==> src/rtl/isa_track_pkg.sv <==
// Shared types and helpers for the shadow pipeline tracker.
// Optional build macro: ISA_TRACK_RVC_EN (compressed-instruction aware alignment).
package isa_track_pkg;

  // Widest PC the stage record carries; the top zero-extends narrower PCs into it.
  localparam int PC_W = 64;

  localparam logic [31:0] PC_INIT_DEF  = 32'h0000_0200;
  localparam logic [31:0] NOP_INSN_DEF = 32'h0000_0013;

  typedef struct packed {
    logic [PC_W-1:0] pc;
    logic [31:0]     insn;
    logic            bubble;
  } stage_t;

  // Fetch PC alignment: halfword when compressed instructions exist, word otherwise.
  function automatic logic [PC_W-1:0] pc_align(input logic [PC_W-1:0] pc);
`ifdef ISA_TRACK_RVC_EN
    return pc & ~(PC_W'(1));
`else
    return pc & ~(PC_W'(3));
`endif
  endfunction

  // Compressed encodings only occupy the low halfword; clear the rest so the
  // stored word does not depend on whatever followed it in the fetch buffer.
  function automatic logic [31:0] insn_fix(input logic [31:0] insn);
`ifdef ISA_TRACK_RVC_EN
    if (insn[1:0] != 2'b11) begin
      return {16'h0000, insn[15:0]};
    end
`endif
    return insn;
  endfunction

endpackage

==> src/rtl/isa_track_stage.sv <==
// One tracked pipeline stage: flush beats stall, and an upstream stall
// turns this stage into a bubble instead of letting stale data advance.
module isa_track_stage
  import isa_track_pkg::*;
#(
  parameter logic [PC_W-1:0] PC_RST   = PC_W'(PC_INIT_DEF),
  parameter logic [31:0]     INSN_RST = NOP_INSN_DEF
) (
  input  logic   clk,
  input  logic   rst_n,
  input  stage_t src,
  input  logic   flush,
  input  logic   stall,
  input  logic   up_stall,
  output stage_t q
);

  // Stage register: flush > stall(hold) > upstream stall(bubble) > load
  always_ff @(posedge clk or negedge rst_n) begin
    if (!rst_n) begin
      q.pc     <= PC_RST;
      q.insn   <= INSN_RST;
      q.bubble <= 1'b1;
    end else if (flush) begin
      q.bubble <= 1'b1;
    end else if (!stall) begin
      if (up_stall) begin
        q.bubble <= 1'b1;
      end else begin
        q <= src;
      end
    end
  end

endmodule

==> src/rtl/isa_pipe_tracker.sv <==
// Shadow pipeline / register-file tracker bound beside the RV12 core.
// Mirrors IF through STAGES stages under external stall/flush control,
// reports retirements and keeps a shadow register file with a sticky
// mismatch flag. Optional build macro: ISA_TRACK_RVC_EN.
// XLEN is limited to 64 by the stage record width.
module isa_pipe_tracker
  import isa_track_pkg::*;
#(
  parameter int                XLEN     = 32,
  parameter int                STAGES   = 5,
  parameter logic [XLEN-1:0]   PC_INIT  = XLEN'(PC_INIT_DEF),
  parameter logic [31:0]       NOP_INSN = NOP_INSN_DEF,
  parameter int                RF_REGS  = 32,
  parameter int                CNT_W    = 64,
  localparam int               RIDX     = (RF_REGS > 1) ? $clog2(RF_REGS) : 1
) (
  input  logic                     clk,
  input  logic                     rst_n,
  input  logic [XLEN-1:0]          if_pc_i,
  input  logic [31:0]              if_insn_i,
  input  logic                     if_bubble_i,
  input  logic [STAGES-1:0]        stall_i,
  input  logic [STAGES-1:0]        flush_i,
  output logic [STAGES*XLEN-1:0]   st_pc_o,
  output logic [STAGES*32-1:0]     st_insn_o,
  output logic [STAGES-1:0]        st_bubble_o,
  output logic                     retire_valid_o,
  output logic [XLEN-1:0]          retire_pc_o,
  output logic [31:0]              retire_insn_o,
  output logic [CNT_W-1:0]         retire_cnt_o,
  input  logic                     wb_we_i,
  input  logic [RIDX-1:0]          wb_dst_i,
  input  logic [XLEN-1:0]          wb_value_i,
  input  logic [RIDX-1:0]          cmp_idx_i,
  input  logic [XLEN-1:0]          cmp_val_i,
  output logic                     rf_mismatch_o
);

  localparam logic [PC_W-1:0] PC_INIT_EXT = PC_W'(PC_INIT);

  stage_t src0;
  stage_t q [STAGES];

  // IF boundary: align the fetch PC and normalise the instruction word
  always_comb begin
    src0        = '0;
    src0.pc     = pc_align(PC_W'(if_pc_i));
    src0.insn   = insn_fix(if_insn_i);
    src0.bubble = if_bubble_i;
  end

  for (genvar k = 0; k < STAGES; k++) begin : g_stage
    stage_t src;
    logic   up_stall;

    if (k == 0) begin : g_head
      assign src      = src0;
      assign up_stall = 1'b0;
    end else begin : g_body
      assign src      = q[k-1];
      assign up_stall = stall_i[k-1];
    end

    isa_track_stage #(
      .PC_RST   (PC_INIT_EXT),
      .INSN_RST (NOP_INSN)
    ) u_stage (
      .clk      (clk),
      .rst_n    (rst_n),
      .src      (src),
      .flush    (flush_i[k]),
      .stall    (stall_i[k]),
      .up_stall (up_stall),
      .q        (q[k])
    );

    assign st_pc_o[k*XLEN +: XLEN] = q[k].pc[XLEN-1:0];
    assign st_insn_o[k*32 +: 32]   = q[k].insn;
    assign st_bubble_o[k]          = q[k].bubble;

    // Upper PC bits are always zero here; they exist only to fit the shared record.
    if (XLEN < PC_W) begin : g_hi
      logic unused_pc_hi;
      assign unused_pc_hi = ^q[k].pc[PC_W-1:XLEN];
    end
  end

  // Retirement: the last stage leaves the pipe only when it is neither held nor killed.
  assign retire_valid_o = ~q[STAGES-1].bubble & ~stall_i[STAGES-1] & ~flush_i[STAGES-1];
  assign retire_pc_o    = q[STAGES-1].pc[XLEN-1:0];
  assign retire_insn_o  = q[STAGES-1].insn;

  logic [CNT_W-1:0] retire_cnt_q;

  // Retired-instruction counter, wraps naturally at 2^CNT_W
  always_ff @(posedge clk or negedge rst_n) begin
    if (!rst_n) begin
      retire_cnt_q <= '0;
    end else if (retire_valid_o) begin
      retire_cnt_q <= retire_cnt_q + CNT_W'(1);
    end
  end

  assign retire_cnt_o = retire_cnt_q;

  logic [XLEN-1:0] rf [RF_REGS];
  logic [XLEN-1:0] rf_rd;
  logic            rf_wr;
  logic            mismatch_q;

  // x0 and out-of-range indices are never written, so x0 keeps its reset zero.
  assign rf_wr = wb_we_i && (wb_dst_i != '0) && (int'(wb_dst_i) < RF_REGS);

  // Shadow register file write port
  always_ff @(posedge clk or negedge rst_n) begin
    if (!rst_n) begin
      for (int i = 0; i < RF_REGS; i++) begin
        rf[i] <= '0;
      end
    end else if (rf_wr) begin
      rf[wb_dst_i] <= wb_value_i;
    end
  end

  // Compare read port sees the pre-edge contents, matching the core's own file.
  always_comb begin
    rf_rd = '0;
    if (int'(cmp_idx_i) < RF_REGS) begin
      rf_rd = rf[cmp_idx_i];
    end
  end

  // Sticky registered mismatch flag, cleared only by reset
  always_ff @(posedge clk or negedge rst_n) begin
    if (!rst_n) begin
      mismatch_q <= 1'b0;
    end else if (rf_rd != cmp_val_i) begin
      mismatch_q <= 1'b1;
    end
  end

  assign rf_mismatch_o = mismatch_q;

endmodule

==> config.mk <==
export PLATFORM = asap7
export DESIGN_NAME = isa_pipe_tracker
export DESIGN_NICKNAME = d
export VERILOG_FILES = /design/src/rtl/isa_track_pkg.sv /design/src/rtl/isa_track_stage.sv /design/src/rtl/isa_pipe_tracker.sv
export SDC_FILE = /design/constraint.sdc
export NUM_CORES = 2
export LEC_CHECK = 0
export ABC_AREA = 1
export BUFFER_PORTS_ARGS = -buffer_cell BUFx3_ASAP7_75t_R
export CAP_MARGIN = 5
export CORE_UTILIZATION = 35
export CORNER = WC
export CTS_CLUSTER_SIZE = 14
export DETAILED_ROUTE_END_ITERATION = 10
export SYNTH_ARGS = -nofsm -noshare
export SYNTH_HDL_FRONTEND = slang
export SYNTH_HIERARCHICAL = 1
export SYNTH_MINIMUM_KEEP_SIZE = 0
export SYNTH_SLANG_ARGS = --single-unit
==> constraint.sdc <==
# times in ps, capacitances in fF
create_clock -name clk -period 449 [get_ports clk]
set_input_delay 44.9 -clock clk [delete_from_list [all_inputs] [get_ports clk]]
set_output_delay 44.9 -clock clk [all_outputs]
set_load 5 [all_outputs]
==> results.toml <==
[run_status]
status = "complete, but fails checks"
failed_checks = "setup timing"

[worst_setup_path]
path_cells = "NOR2x1 -> AND3x1 -> AND3x2 -> NAND2x2 -> NOR2x2 -> AND2x4 -> AND3x4 -> INVx4 -> OR3x1 -> XOR2x2"
required_ps = 582
cpMaxStageDelayCell = "DFFASRHQNx1"
worst-r2r-cell-count = 10
cp_slowest_stage_delay_ps = 99
r2r-end = "retire_cnt_o[63]"
start_kind = "register"
setup.worst_path.class = "reg2reg"
worst-path-max-fanout = 4
rr_startpoint = "retire_cnt_o[12]"
worstPathArrival_ps = 635
crit_path_start = "retire_cnt_o[12]"
timing.reg2reg.setup_slack_ps = -54
endpoint_kind = "register"

[sta]
rsz0062_at_grt = "true"
drv_slew = 0
worst_slack_ps = -53.7
period_needed_ps = 503
min_period_over_period_pct = 112
hold_viol_final = 0
finClkSkew_ps = 16.2
setup_tns_ps = -1056
relSlewSlack_pct = 21.1
finalSetupViolCount = 41
clock.fmax_mhz = 1990
tightest_slew_ps = 252
whs_ps = 25.0

[place]
place_hpwl_um = 26200
dp_cells = 12200
place_area_um2 = 1400
gp_congestion = 0.593
port_buffers = 604

[floorplan]
start_util_pct = 35.1
fp-row-count = 219
core_um2 = 3500
die-area_um2 = 3760
die_w_um = 61.3
die-height_um = 61.3
ios = 607

[clock_tree]
numCtsBuffers = 113
cts_tree = "done"
clock_path_buffers = 4
clock_latency_ps = 169
root_buffer = "BUFx16f"
cts.sinks = 1382
clk_pin_slew_ps = 19
htree_levels = 3

[pwr]
p_int_mw = 6.37
switching_share_pct = 33.8
peakVddDrop_mv = 4.24
power_switching_mw = 3.26
seq_power_share_pct = 34.9
power_density_nw_per_um2 = 6430
p_comb_share_pct = 33.4
leakage_nw = 15600
pwr-share-clk_pct = 31.7
finalPower_mw = 9.64

[layout]
areaGrowthSynthToFinish_pct = 21.8
final_cell_mix = "DFFASRHQNx1, TIEHIx1, INVx1, BUFx2, NAND2x1"
design_area_um2 = 1500
diodes = 0
drive_above_1_share_pct = 26.9
finalNonFillerCells = 12900
n_fill_cell = 16900
layout.nets = 12300

[drt]
drt_pass1_iterations = 4
wl_m2_um = 13500
wirelength_um = 36500
vias = 94300
drc = 0
drt-initial-drc-count = 2024
post_drt_via_cell_ratio = 7.34
wl_m3_um = 17400
wl_per_cell_um = 2.84
postRouteAntennaNets = 0
wl_m4_um = 4440

[job]
drv_cap = 0

[synthesis]
avgSynthCellArea_um2 = 0.135
syn_inst = 9087
syn_area_um2 = 1230
ys.warnings.count = 37

[grt]
grt_max_degree = 67
grt_pass1_wl_um = 52400
gr-total-overflow = 0
grt_usage_pct = 11.4
grt_pass1_vias = 81700

[min_path]
worstHoldEndpoint = "rf_mismatch_o"
min_path_type = "in2reg"
whs_path_depth = 7
min_from = "cmp_val_i[12]"
## sequential cells by signal, indices dropped and copies added, names as in the netlist
name	count
retire_cnt_o	64
rf_mismatch_o	1
rf	992
g_stage.u_stage/q	325
## power groups by stage
stage / Clock (mW) / Combinational (mW) / Sequential, mW
after global routing: 3.18 / 3.36 / 3.39
final: 3.06 / 3.22 / 3.36
after floorplan: 0 / 2.25 / 3.38
after global placement: 0 / 3.08 / 3.40
after detailed placement: 0 / 3.10 / 3.40
after CTS: 3.08 / 3.20 / 3.36
## through the flow
stage / utilization [%] / setup slack [ps]
finish: 42.8 / -53.7
global route: 42.8 / -62.6
CTS: 42.7 / -47.5
detailed placement: 40.0 / -177
global placement: 40.0 / -176
floorplan: - / -79.2
## final cells by class
type	instances	area, um2	area share (%)
Clock buffer	114	48.8	3.26
Clock inverter	5	1.31	0.0876
Inverter	1321	59.6	3.98
Multi-Input combinational cell	5611	577	38.5
Sequential cell	1382	524	35.0
Tap cell	659	19.2	1.28
Tie cell	1386	60.6	4.04
Timing Repair Buffer	2379	208	13.9
## how the worst max path moves through the flow
stage                       end  cells after the start  slack, ps
3_5_place_dp      rf_mismatch_o                     16       -177
4_1_cts        retire_cnt_o[63]                     10        -47
3_3_place_gp      rf_mismatch_o                     16       -176
2_1_floorplan  retire_cnt_o[63]                     11        -79
6_report       retire_cnt_o[63]                     10        -54
5_1_grt        retire_cnt_o[63]                     10        -63
## routing by layer
layer  track usage [%]  vias up  share of wire, %
M1                   -    33100                 -
M2                27.8    54000                37
M3                22.7     6294                48
M4                3.10      877                12
M5                2.06       10               3.3
M6                   0        2             0.016
M7                   0        -                 0
## worst max-delay path: cells and delay by family, from the launching register on
family,cells,cell delay [ps]
buffers and inverters,1,13
flip-flops,1,99
XOR/XNOR,1,51
AND/OR/NAND/NOR,8,305
## repair_timing
item                                     CTS  global route
endpoints found under the setup margin    46            45
gates resized for setup                   62            26
hold buffers                             558             0
hold endpoints to repair                1329             0
cloned                                     0             0
setup buffers                             18            11
pin swaps                                 17            20
No activity file was read; power rests on OpenSTA's default activity.
